===== src/rtl/cpu_pkg.sv =====
// Shared CPU definitions: opcode encodings, instruction field positions and the
// fetch-stage state encoding.
package cpu_pkg;

    localparam logic [2:0] OP_NOOP   = 3'b000;
    localparam logic [2:0] OP_J      = 3'b001;
    localparam logic [2:0] OP_ADD    = 3'b010;
    localparam logic [2:0] OP_BEQ    = 3'b011;
    localparam logic [2:0] OP_SHIFTL = 3'b100;
    localparam logic [2:0] OP_ADDI   = 3'b110;
    localparam logic [2:0] OP_SUBI   = 3'b111;

    localparam int OPC_MSB   = 31;
    localparam int OPC_LSB   = 29;
    localparam int RS_MSB    = 28;
    localparam int RS_LSB    = 24;
    localparam int RT_MSB    = 23;
    localparam int RT_LSB    = 19;
    localparam int RD_MSB    = 18;
    localparam int RD_LSB    = 14;
    localparam int IMM16_MSB = 15;
    localparam int IMM16_LSB = 0;
    localparam int JTGT_MSB  = 11;
    localparam int JTGT_LSB  = 0;

    typedef enum logic [1:0] {
        BOOT   = 2'd0,
        RUN    = 2'd1,
        HALTED = 2'd2
    } fetch_state_t;

    function automatic logic [2:0] opcode_of(input logic [31:0] instr);
        return instr[OPC_MSB:OPC_LSB];
    endfunction

    function automatic logic is_jump(input logic [31:0] instr);
        return opcode_of(instr) == OP_J;
    endfunction

endpackage


===== src/rtl/fetch_next_pc.sv =====
// Next program-counter selection for the fetch stage: redirect, local J resolution,
// sequential increment, or hold.
module fetch_next_pc
    import cpu_pkg::*;
#(
    parameter int JMP_TGT_W = 12
) (
    input  logic [31:0] pc,
    input  logic [31:0] imem_instr,
    input  logic        redirect_valid,
    input  logic [31:0] redirect_pc,
    input  logic        cap,
    output logic [31:0] pc_next
);

    logic [31:0] jump_tgt_s;
    logic        unused_instr_s;

    assign jump_tgt_s     = 32'(imem_instr[JMP_TGT_W-1:0]);
    assign unused_instr_s = ^imem_instr;

    // Redirect has priority; a captured J jumps, any other captured word steps by one.
    always_comb begin
        pc_next = pc;
        if (redirect_valid) begin
            pc_next = redirect_pc;
        end else if (cap) begin
            if (is_jump(imem_instr)) begin
                pc_next = jump_tgt_s;
            end else begin
                pc_next = pc + 32'd1;
            end
        end else begin
            pc_next = pc;
        end
    end

endmodule


===== src/rtl/fetch_unit.sv =====
// Instruction-fetch stage: owns the PC, addresses instruction memory and holds the
// IF/ID register behind a valid/ready handshake toward decode.
module fetch_unit
    import cpu_pkg::*;
#(
    parameter logic [31:0] RESET_PC  = 32'd0,
    parameter int          JMP_TGT_W = 12
) (
    input  logic        clk,
    input  logic        reset,
    output logic [31:0] imem_addr,
    input  logic [31:0] imem_instr,
    input  logic        redirect_valid,
    input  logic [31:0] redirect_pc,
    input  logic        halt_req,
    output logic        out_valid,
    input  logic        out_ready,
    output logic [31:0] out_instr,
    output logic [31:0] out_pc,
    output logic [31:0] fetch_count
);

    fetch_state_t state_r;
    fetch_state_t state_next_s;
    logic [31:0]  pc_r;
    logic [31:0]  pc_next_s;
    logic         out_valid_r;
    logic [31:0]  out_instr_r;
    logic [31:0]  out_pc_r;
    logic [31:0]  fetch_count_r;
    logic         cap_s;

    assign imem_addr   = pc_r;
    assign out_valid   = out_valid_r;
    assign out_instr   = out_instr_r;
    assign out_pc      = out_pc_r;
    assign fetch_count = fetch_count_r;

    // Capture only while running, not being flushed, and with room in IF/ID.
    assign cap_s = (state_r == RUN) && !redirect_valid && (!out_valid_r || out_ready);

    fetch_next_pc #(
        .JMP_TGT_W(JMP_TGT_W)
    ) u_next_pc (
        .pc            (pc_r),
        .imem_instr    (imem_instr),
        .redirect_valid(redirect_valid),
        .redirect_pc   (redirect_pc),
        .cap           (cap_s),
        .pc_next       (pc_next_s)
    );

    // Fetch FSM next state; a redirect always lands in RUN, halt only leaves RUN.
    always_comb begin
        state_next_s = state_r;
        case (state_r)
            BOOT: begin
                state_next_s = RUN;
            end
            RUN: begin
                if (redirect_valid) begin
                    state_next_s = RUN;
                end else if (halt_req) begin
                    state_next_s = HALTED;
                end else begin
                    state_next_s = RUN;
                end
            end
            HALTED: begin
                if (redirect_valid) begin
                    state_next_s = RUN;
                end else begin
                    state_next_s = HALTED;
                end
            end
            default: begin
                state_next_s = BOOT;
            end
        endcase
    end

    // State, PC, IF/ID register and capture counter.
    always_ff @(posedge clk) begin
        if (reset) begin
            state_r       <= BOOT;
            pc_r          <= RESET_PC;
            out_valid_r   <= 1'b0;
            out_instr_r   <= 32'd0;
            out_pc_r      <= 32'd0;
            fetch_count_r <= 32'd0;
        end else begin
            state_r <= state_next_s;
            pc_r    <= pc_next_s;
            if (redirect_valid) begin
                out_valid_r <= 1'b0;
            end else if (cap_s) begin
                out_valid_r   <= 1'b1;
                out_instr_r   <= imem_instr;
                out_pc_r      <= pc_r;
                fetch_count_r <= fetch_count_r + 32'd1;
            end else if (out_valid_r && out_ready) begin
                out_valid_r <= 1'b0;
            end else begin
                out_valid_r <= out_valid_r;
            end
        end
    end

endmodule


===== config.mk =====
export PLATFORM = asap7
export DESIGN_NAME = fetch_unit
export DESIGN_NICKNAME = d
export VERILOG_FILES = /design/src/rtl/cpu_pkg.sv /design/src/rtl/fetch_next_pc.sv /design/src/rtl/fetch_unit.sv
export SDC_FILE = /design/constraint.sdc
export NUM_CORES = 1
export LEC_CHECK = 0
export BUFFER_PORTS_ARGS = -buffer_cell BUFx2_ASAP7_75t_R
export CAP_MARGIN = 40
export CORE_AREA = 2.5 2.5 23 19.1
export CORNER = TC
export CTS_CLUSTER_DIAMETER = 10
export DETAILED_ROUTE_END_ITERATION = 8
export DIE_AREA = 0 0 25.5 21.6
export PLACE_DENSITY = 0.55
export SLEW_MARGIN = 25
export SYNTH_ARGS = -nofsm -noshare
export SYNTH_HDL_FRONTEND = slang
export SYNTH_SLANG_ARGS = --single-unit
export TNS_END_PERCENT = 20

===== constraint.sdc =====
# times in ps, capacitances in fF
create_clock -name clk -period 340 [get_ports clk]
set_clock_uncertainty 10 [all_clocks]
set_input_delay 68 -clock clk [delete_from_list [all_inputs] [get_ports clk]]
set_output_delay 68 -clock clk [all_outputs]
set_load 3 [all_outputs]

**Word-level counts from Yosys, hierarchy flattened**

Index checks and enable logic that the tools add are counted.

- Add/sub/neg operators: 2
- Equality and inequality tests: 3
- Multiplexer cells: 9
- Bitwise gates (word level): 1
- Reductions and logical operators: 11

Operators by type and width:

| kind | count |
|---|---|
| $mux 32 | 3 |
| $add 32x1->32 const B | 2 |
| $mux 2 | 3 |
| $pmux 2 s3 | 1 |
| $reduce_bool 2->1 | 2 |
| $eq 3x1->1 const B | 1 |
| $logic_and 1x1->1 | 3 |
| $eq 2x1->1 const B | 1 |
| $eq 2x2->1 const B | 1 |
| $logic_not 1->1 | 2 |
| $logic_not 2->1 | 1 |
| $mux 1 | 2 |
| $reduce_and 2->1 | 1 |
| $reduce_or 2->1 | 1 |
| $logic_or 1x1->1 | 1 |
| $not 1->1 | 1 |

- Register bits: 131
- Bits of input ports: 69
- Output and inout port bits: 129
- Logic and storage cells: 32

**Longest topological paths before layout**

Gate-level depths: netlist of the first run.

- Word-level depth: 5
- Depth in mapped cells: 7
- Mapped depth without buffers: 5

**Modules after synthesis**

From an unflattened synthesis of the first run, not the netlist that was laid out.

- Cell total of the unflattened synthesis: 762
- Area, all modules: 96.199 um2

Modules (own cells, without submodules):

| module | instances | cells an instance | area an instance (um2) | sequential area each (um2) |
|---|---|---|---|---|
| fetch_unit | 1 | 591 | 76.370 | 38.200 |
| fetch_next_pc | 1 | 171 | 19.829 | 0.000 |

**Worst setup path before layout of the first run**

OpenSTA, ideal clock, no wires.

- Kind: reg2reg
- From: reg fetch_count_r[17], in the netlist fetch_count[17]
- To: reg fetch_count_r[29], in the netlist fetch_count[29]
- Library setup time: 20.9 ps
- Data arrival time: 290.9 ps
- Required time: 309.1 ps
- Path slack: 18.2 ps
- Stages on the path, launching flop included: 7
- Buffers on the path: 1
- Period minus slack after synthesis: 321.8 ps
- Cell sequence: DFFHQNx1 > OR5x1 > OR4x1 > BUFx6f > OR3x1 > OR5x1 > OAI21x1

- Longest elaborated chain between the ends: 1

Ends and longest elaborated chain:

| item | line | source |
|---|---|---|
| start: declaration | fetch_unit.sv:30 | `logic [31:0] fetch_count_r;` |
| start signal: assignment | fetch_unit.sv:100 | `fetch_count_r <= fetch_count_r + 32'd1;` |
| $add 32x1->32 | fetch_unit.sv:100 |  |

No other way between the ends.
A chain may end at the register's enable or synchronous reset.

**Worst setup path after layout of the first run**

- From: reg state_r[1]
- To: reg fetch_count_r[11], in the netlist fetch_count[11]

- Longest elaborated chain between the ends: 4

Ends and longest elaborated chain:

| item | line | source |
|---|---|---|
| start: declaration | fetch_unit.sv:23 | `fetch_state_t state_r;` |
| start signal: assignment | fetch_unit.sv:92 | `state_r <= state_next_s;` |
| $eq 2x1->1 | fetch_unit.sv:40 | `assign cap_s = (state_r == RUN) && !redirect_valid && (!out_valid_r \|\| out_ready);` |
| $logic_and 1x1->1 (2 in series) | fetch_unit.sv:40 |  |
| $reduce_and 2->1 (no line) | n/a |  |

No other way between the ends.

==> metrics.yaml, run 1 <==
status: "complete, no violations"
place_hpwl_um: 2180
clk_pin_slew_ps: 16
drt_iter0_drc: 165
syn_inst: 761
slew_headroom_pct: 58.2
hp-class: "in -> reg"
die_h_um: 21.6
hold_ws_ps: 10.4
final_cell_mix: "BUFx2, INVx1, DFFHQNx1"
clk_latency_ps: 85
first_global_vias: 6949
grt_usage_pct: 5.98
route.detailed.drc: 0
cts_buffer_depth: 2
synth_top_flop_cell: "DFFHQNx1"
root_buffer: "BUFx4"
hold_viol: 0
antenna_cells: 0
pre_cts_ws_ps: 1.19
postCtsSetupBuffers: 0
dpl-instance-area_um2: 114
drive_gt1_share_pct: 48.1
post-route-min-period_ps: 320
wire_per_inst_um: 2.52
grt_overflow: 0
avgViaCountPerCell: 6.91
worst_slack_ps: 19.8
fin_crit_sh_pct: 94.2
io_pins: 198
die-area_um2: 551
grt_pass1_wl_um: 4090
cts-htree-levels: 4
finalWirelength_um: 2830
numCtsBuffers: 17
cts_tree: "done"
slew_violations: 0
start_util_pct: 28.9
grt_start_max_net_pins: 65
worst-endpoint-arrival_ps: 381
worst_setup_path_start_kind: "register"
nNetsFinal: 1061
place_congestion: 0.531
ant_nets: 0
criticalPathCategory: "reg -> reg"
required_ps: 401
num_vias: 7772
rsz0062_at_grt: "no"
clock_sinks: 131
rows: 60
first_pass_iters: 4
worstRegToRegCells: 6
syn2layout_area_growth_pct: 27.8
vdd_drop_max_mv: 3.47
power_density_mw_per_mm2: 10600
cp-end-kind: "register"
min_path_cells: 2
syn_avg_cell_area_um2: 0.126
final_util_pct: 37.0
portBuffers: 197
ys_ff_latch: 131
async_flop_share_pct: 0
worst_pin_slew_ps: 134
setup_violations: 0
fin_setup_tns_ps: 0
synth_fp_nets: 830
p_leak_nw: 118
synth_area_um2: 95.6
seq_area_frac_synth_pct: 40.0
critPathMaxFanout: 8
layout_commonest_cell: "BUFx2"
yosys.cell_types.count: 32
yosys_warnings: 1
timing.fmax_mhz: 3120
finalInstanceArea_um2: 122
fp.dieW_um: 25.5
core_um2: 331
cap_viol_max_count: 0
## cells by family after synthesis
| kind of cell | synth area share, % |
|---|---|
| AND/OR/NAND/NOR | 25.3 |
| AO/OA/AOI/OAI | 21.3 |
| buffers and inverters | 10.0 |
| flip-flops | 40.0 |
| XOR/XNOR | 3.40 |
## cell type report
cell class,count,area (µm²)
Clock inverter,5,0.423
Inverter,137,6.02
Clock buffer,27,6.36
Timing Repair Buffer,259,19.9
Sequential cell,131,38.2
Multi-Input combinational cell,446,47.8
Tap cell,120,3.50
Fill cell,1641,208
## what timing repair did
item / CTS / global route
resized for setup: 0 / 0
hold buffers: 14 / 0
endpoints found under the hold margin: 14 / 0
## metal layers
metal	routed length [µm]	vias to the layer above	share of wire [%]	GRT usage (%)
M7	0	-	0	0
M1	-	3069	-	-
M5	187	2	6.6	2.44
M6	0	0	0	0
M4	351	131	12	3.64
M3	1130	472	40	9.98
M2	1160	4098	41	13.6
## registers in the layout, indices dropped and copies added (netlist names)
name and count:
out_instr 32, imem_addr 32, state_r 2, fetch_count 32, out_valid 1, out_pc 32
## synth_stat cells, types with 4 or more instances
cell type,instances,area [µm²]
INVx1,137,5.99
DFFHQNx1,131,38.2
OA211x2,71,8.28
NAND2x1,51,4.46
OR2x2,51,4.46
BUFx2,44,3.21
OR3x1,36,3.15
AND3x1,25,2.19
OR4x1,24,2.45
AND2x2,21,1.84
OA21x2,19,1.94
OR5x1,17,1.98
XNOR2x2,17,2.73
AO21x1,16,1.40
NOR2x1,16,1.40
AO22x1,15,1.97
AO32x1,14,1.63
OAI21x1,12,1.40
NOR3x1,8,1.28
AND5x1,5,0.583
AND4x1,4,0.408
AO31x2,4,0.933
AOI22x1,4,0.583
OA31x2,4,0.875
## power breakdown
group / switching [mW] / internal [mW] / total, mW
registers: 0.0117 / 0.490 / 0.501
logic: 0.100 / 0.0878 / 0.188
clock network: 0.205 / 0.403 / 0.608
total: 0.317 / 0.981 / 1.30
## final timing paths
check / start / endpoint / slack, ps
setup / recovery: state_r[1] / fetch_count[11] / 20
hold / removal: imem_instr[30] / out_instr[30] / 10
setup reg to reg: state_r[1] / fetch_count[11] / 20
hold reg to reg: fetch_count[3] / fetch_count[4] / 61
## worst max-delay path, cell delays in order (launching register included)
cell	delay [ps]
DFFHQNx1	65
INVx1	25
OR5x1	65
BUFx3	37
NOR3x1	42
XNOR2x2	39
AND2x2	19
## through the flow
stage | power [mW] | cells
after floorplan | 0.638 | 761
after global placement | 0.703 | 1079
after detailed placement | 0.704 | 1079
after CTS | 1.31 | 1125
after global routing | 1.33 | 1125
final | 1.30 | 1125
(Power assumes the default switching activity.)
==> run 2, diff against run 1 <==
Settings changed: CORE_AREA 2.5 2.5 23 19.1 to 1 1 21.5 17.6, DIE_AREA 0 0 25.5 21.6 to 0 0 22.5 18.6.
Clock period 340 ps to 320 ps, I/O delays scaled along.
==> run 2 against run 1 <==
- via count up 0.15%
- worst hold slack got worse by 3.0 ps
- worst setup slack worse by 11 ps
- die area is 24% lower
- combinational power rose by 9%
- sequential share of layout area is 0.32 points lower
- critical endpoint unchanged
- largest cell class unchanged
==> metrics.yaml, run 2 (synthesis gave the netlist of run 1 again) <==
status: "complete, no violations"
finalInstanceArea_um2: 123
p_leak_nw: 120
power_frac_comb_pct: 14.9
clk_pin_slew_ps: 16
num_vias: 7784
final_cell_mix: "BUFx2, INVx1, DFFHQNx1"
m3_usage_pct: 12.7
die_h_um: 18.6
syn2layout_area_growth_pct: 29.2
hold_viol: 0
setup_violations: 0
start_util_pct: 28.4
instances_no_fill: 1143
net-switching-power_mw: 0.336
post-route-min-period_ps: 311
critPathMaxFanout: 8
drt_iter0_drc: 157
io_pins: 198
cp-end-kind: "register"
layout_commonest_cell: "BUFx2"
grt_usage_pct: 7.30
required_ps: 381
pre_cts_ws_ps: -13.4
place_hpwl_um: 1930
wire_per_inst_um: 2.23
worst_setup_path_start_kind: "register"
nNetsFinal: 1077
worst_slack_ps: 8.89
rsz0062_at_grt: "no"
vdd_drop_max_mv: 4.22
clk_latency_ps: 86
slew_headroom_pct: 70.4
rrSetupSlack_ps: 9
worstHoldEndpoint: "imem_addr[22]"
cap_viol_max_count: 0
antenna_cells: 0
grt_start_max_net_pins: 38
swShare_pct: 24.5
cts_buffer_depth: 2
cts-htree-levels: 4
r2r-start: "out_valid"
grt_overflow: 0
fin_crit_sh_pct: 97.2
power_density_mw_per_mm2: 11100
fillCellCount: 1675
timing.fmax_mhz: 3210
avgViaCountPerCell: 6.81
multiInputGateArea_um2: 47.9
m2_usage_pct: 18.0
cts_tree: "done"
power_frac_seq_pct: 38.8
criticalPathCategory: "reg -> reg"
hold_start: "redirect_pc[22]"
numCtsBuffers: 17
r2r-end: "fetch_count[11]"
slew_violations: 0
final_util_pct: 36.6
portBuffers: 197
drive_gt1_share_pct: 49.0
first_pass_iters: 4
fin_setup_tns_ps: 0
hp-class: "in -> reg"
busiest_layer: "M2"
use_m4_pct: 2.80
root_buffer: "BUFx4"
worst_pin_slew_ps: 94.9
route.detailed.drc: 0
grt_pass1_wl_um: 3850
worst-endpoint-arrival_ps: 372
place_congestion: 0.552
core_um2: 337
clkPwrFrac_pct: 46.3
ant_nets: 0
dpl-instance-area_um2: 116
clock_sinks: 131
fp.dieW_um: 22.5
min_path_cells: 4
place_inst: 1096
regArea_um2: 38.2
die-area_um2: 419
worstRegToRegCells: 6
rows: 61
p_int_mw: 1.03
first_global_vias: 7321
finalWirelength_um: 2550
[run 2: repair_timing]
action,CTS,global route
gates resized for setup,0,1
setup endpoints to repair,0,5
endpoints found under the hold margin,14,1
setup buffers,0,0
hold buffers,14,1
[run 2: through the flow]
step	hold WS (ps)	power, mW
CTS	1.35	1.38
finish	7.41	1.37
floorplan	57.1	0.678
global placement	61.2	0.748
detailed placement	62.3	0.748
global route	2.45	1.40
[run 2: worst max-delay path, stage by stage, from the launching register on]
cell and delay, ps:
DFFHQNx1 60, NOR2x1 19, OR5x2 75, BUFx3 29
NOR3x1 40, XNOR2x2 40, AND2x2 19
[run 2: worst max path at each step]
stage | to | slack (ps) | depth (start not counted) | startpoint
2_1_floorplan | fetch_count[29] | 1 | 6 | fetch_count[17]
3_3_place_gp | fetch_count[11] | -14 | 7 | out_ready
3_5_place_dp | fetch_count[11] | -13 | 7 | out_ready
4_1_cts | fetch_count[31] | 2 | 6 | out_valid
5_1_grt | fetch_count[11] | 2 | 6 | out_valid
6_report | fetch_count[11] | 9 | 6 | out_valid
[run 2: final cells by class]
cell class	instances	share of cell area, %
multi-input cells	446	38.7
flip-flops and latches	131	30.9
repair buffers	275	17.2
clock buffers	27	5.04
inverters	137	4.88
well taps	122	2.88
clock inverters	5	0.354
[run 2: power groups by stage]
stage,clock network [mW],registers (mW),logic [mW]
CTS,0.642,0.531,0.206
floorplan,0,0.551,0.128
finish,0.634,0.531,0.204
detailed placement,0,0.546,0.202
global route,0.658,0.531,0.214
global placement,0,0.547,0.202
[run 2: metal layers]
metal  wire [µm]  share of wire [%]  vias to the layer above
M3          1090                 43                      427
M7             0                  0                        -
M1             -                  -                     3100
M5           117                4.6                        0
M4           209                8.2                      120
M2          1130                 45                     4137
M6             0                  0                        0
==> run 3, diff against run 2 <==
Settings changed: CORE_AREA 1 1 21.5 17.6 to 1 1 16.6 13.7, CTS_CLUSTER_SIZE set to 14, DIE_AREA 0 0 22.5 18.6 to 0 0 17.6 14.7, PLACE_DENSITY 0.55 to 0.81.
==> run 3 against run 2 <==
- register-to-register slack barely moved
- design area fell by 1.3%
- critical path depth did not move
- cell count fell by 2.4%
- power fell by 6.3%
- clock-buffer cell count fell by 3
- largest cell class unchanged
==> metrics.yaml, run 3 (synthesis gave the netlist of run 1 again) <==
clk_pin_slew_ps: 15
layout_commonest_cell: "BUFx2"
status: "complete, no violations"
critical_path.top_delay_family: "simple AND/OR/NAND/NOR gates"
cts_buffer_depth: 2
critPathMaxFanout: 6
worst-path-buf-inv: 1
wl_m4_um: 325
criticalPathCategory: "reg -> reg"
clock_sinks: 131
grt_start_max_net_pins: 46
num_vias: 7865
cts-htree-levels: 4
postCtsSetupBuffers: 0
start_util_pct: 49.5
place_inst: 1069
fp.dieW_um: 17.6
grt_pass1_wl_um: 3490
finalInstanceArea_um2: 122
final_util_pct: 63.1
place_hpwl_um: 1710
dpl-instance-area_um2: 115
clk_latency_ps: 83
worst_setup_path_start_kind: "register"
cap_viol_max_count: 0
m2_usage_pct: 24.2
wire_per_inst_um: 2.01
core_um2: 193
die_h_um: 14.7
hold_buffers: 14
final_cell_mix: "BUFx2, INVx1, DFFHQNx1"
m3_usage_pct: 18.7
fin_crit_sh_pct: 96.9
hold_viol: 0
cpMaxStageDelayCell: "OR5x1"
rsz0062_at_grt: "no"
drive_gt1_share_pct: 49.0
worst-endpoint-arrival_ps: 376
fin_setup_tns_ps: 0
setup_violations: 0
root_buffer: "BUFx4"
p_leak_nw: 119
cp_common_cell: "OR4x1"
syn2layout_area_growth_pct: 27.5
use_m4_pct: 5.30
io_pins: 198
route.detailed.drc: 0
avgViaCountPerCell: 7.05
cts_resized: 0
antenna_cells: 0
slew_headroom_pct: 73.1
first_global_vias: 7267
nNetsFinal: 1079
timing.fmax_mhz: 3230
wl_m2_um: 834
cp-end-kind: "register"
rrSetupSlack_ps: 10
first_pass_iters: 4
slew_violations: 0
instances_no_fill: 1115
post-route-min-period_ps: 310
die-area_um2: 259
portBuffers: 197
routed-wl-m3_um: 983
power_density_mw_per_mm2: 10500
vdd_drop_max_mv: 5.61
hold_ws_ps: 7.58
crit_chain: "OR5x1, OR4x1, BUFx3, OR3x1, OR4x1, AND3x1"
grt_usage_pct: 10.5
cts_tree: "done"
finalWirelength_um: 2240
numCtsBuffers: 17
required_ps: 386
worst_pin_slew_ps: 86.0
drt_iter0_drc: 200
rows: 46
grt_overflow: 0
cpPeakStageDelay_ps: 65
ant_nets: 0
busiest_layer: "M2"
hp-class: "in -> reg"
place_congestion: 0.587
[run 3: changes by cell type in the layout (fill, tap and decap cells not counted), sizes merged]
| cell | delta |
|---|---|
| BUF | -1 |
| INV | +3 |
[run 3: path summary, 6_finish.rpt]
kind                                         to       startpoint  cells past startpoint
worst max-delay path            fetch_count[31]  fetch_count[21]                      6
worst min-delay path              out_instr[30]   imem_instr[30]                      2
worst max register to register  fetch_count[31]  fetch_count[21]                      6
worst min register to register   fetch_count[0]   fetch_count[0]                      2
[run 3: cell type report]
type,instances,area [µm²]
Tap cell,92,2.68
Clock inverter,8,0.685
Multi-Input combinational cell,446,47.8
Inverter,137,6.01
Clock buffer,24,5.04
Timing Repair Buffer,277,21.4
Fill cell,1016,71.3
Sequential cell,131,38.2
[run 3: per-stage QoR]
step	total power [mW]	worst slack [ps]
after floorplan	0.678	1.18
after global routing	1.31	1.34
final	1.28	9.97
after detailed placement	0.745	-3.93
after CTS	1.29	12.7
after global placement	0.744	0.678
[run 3: where the power goes]
group	total (mW)	internal, mW	switching (mW)
Clock	0.550	0.340	0.210
Combinational	0.201	0.0953	0.105
Sequential	0.532	0.521	0.0116
Total	1.28	0.956	0.327
[run 3: metal layers]
layer | vias to the layer above | part of all wire, %
M3 | 563 | 44
M7 | - | 0
M4 | 121 | 14
M6 | 0 | 0
M5 | 0 | 4.5
M2 | 4076 | 37
M1 | 3105 | -
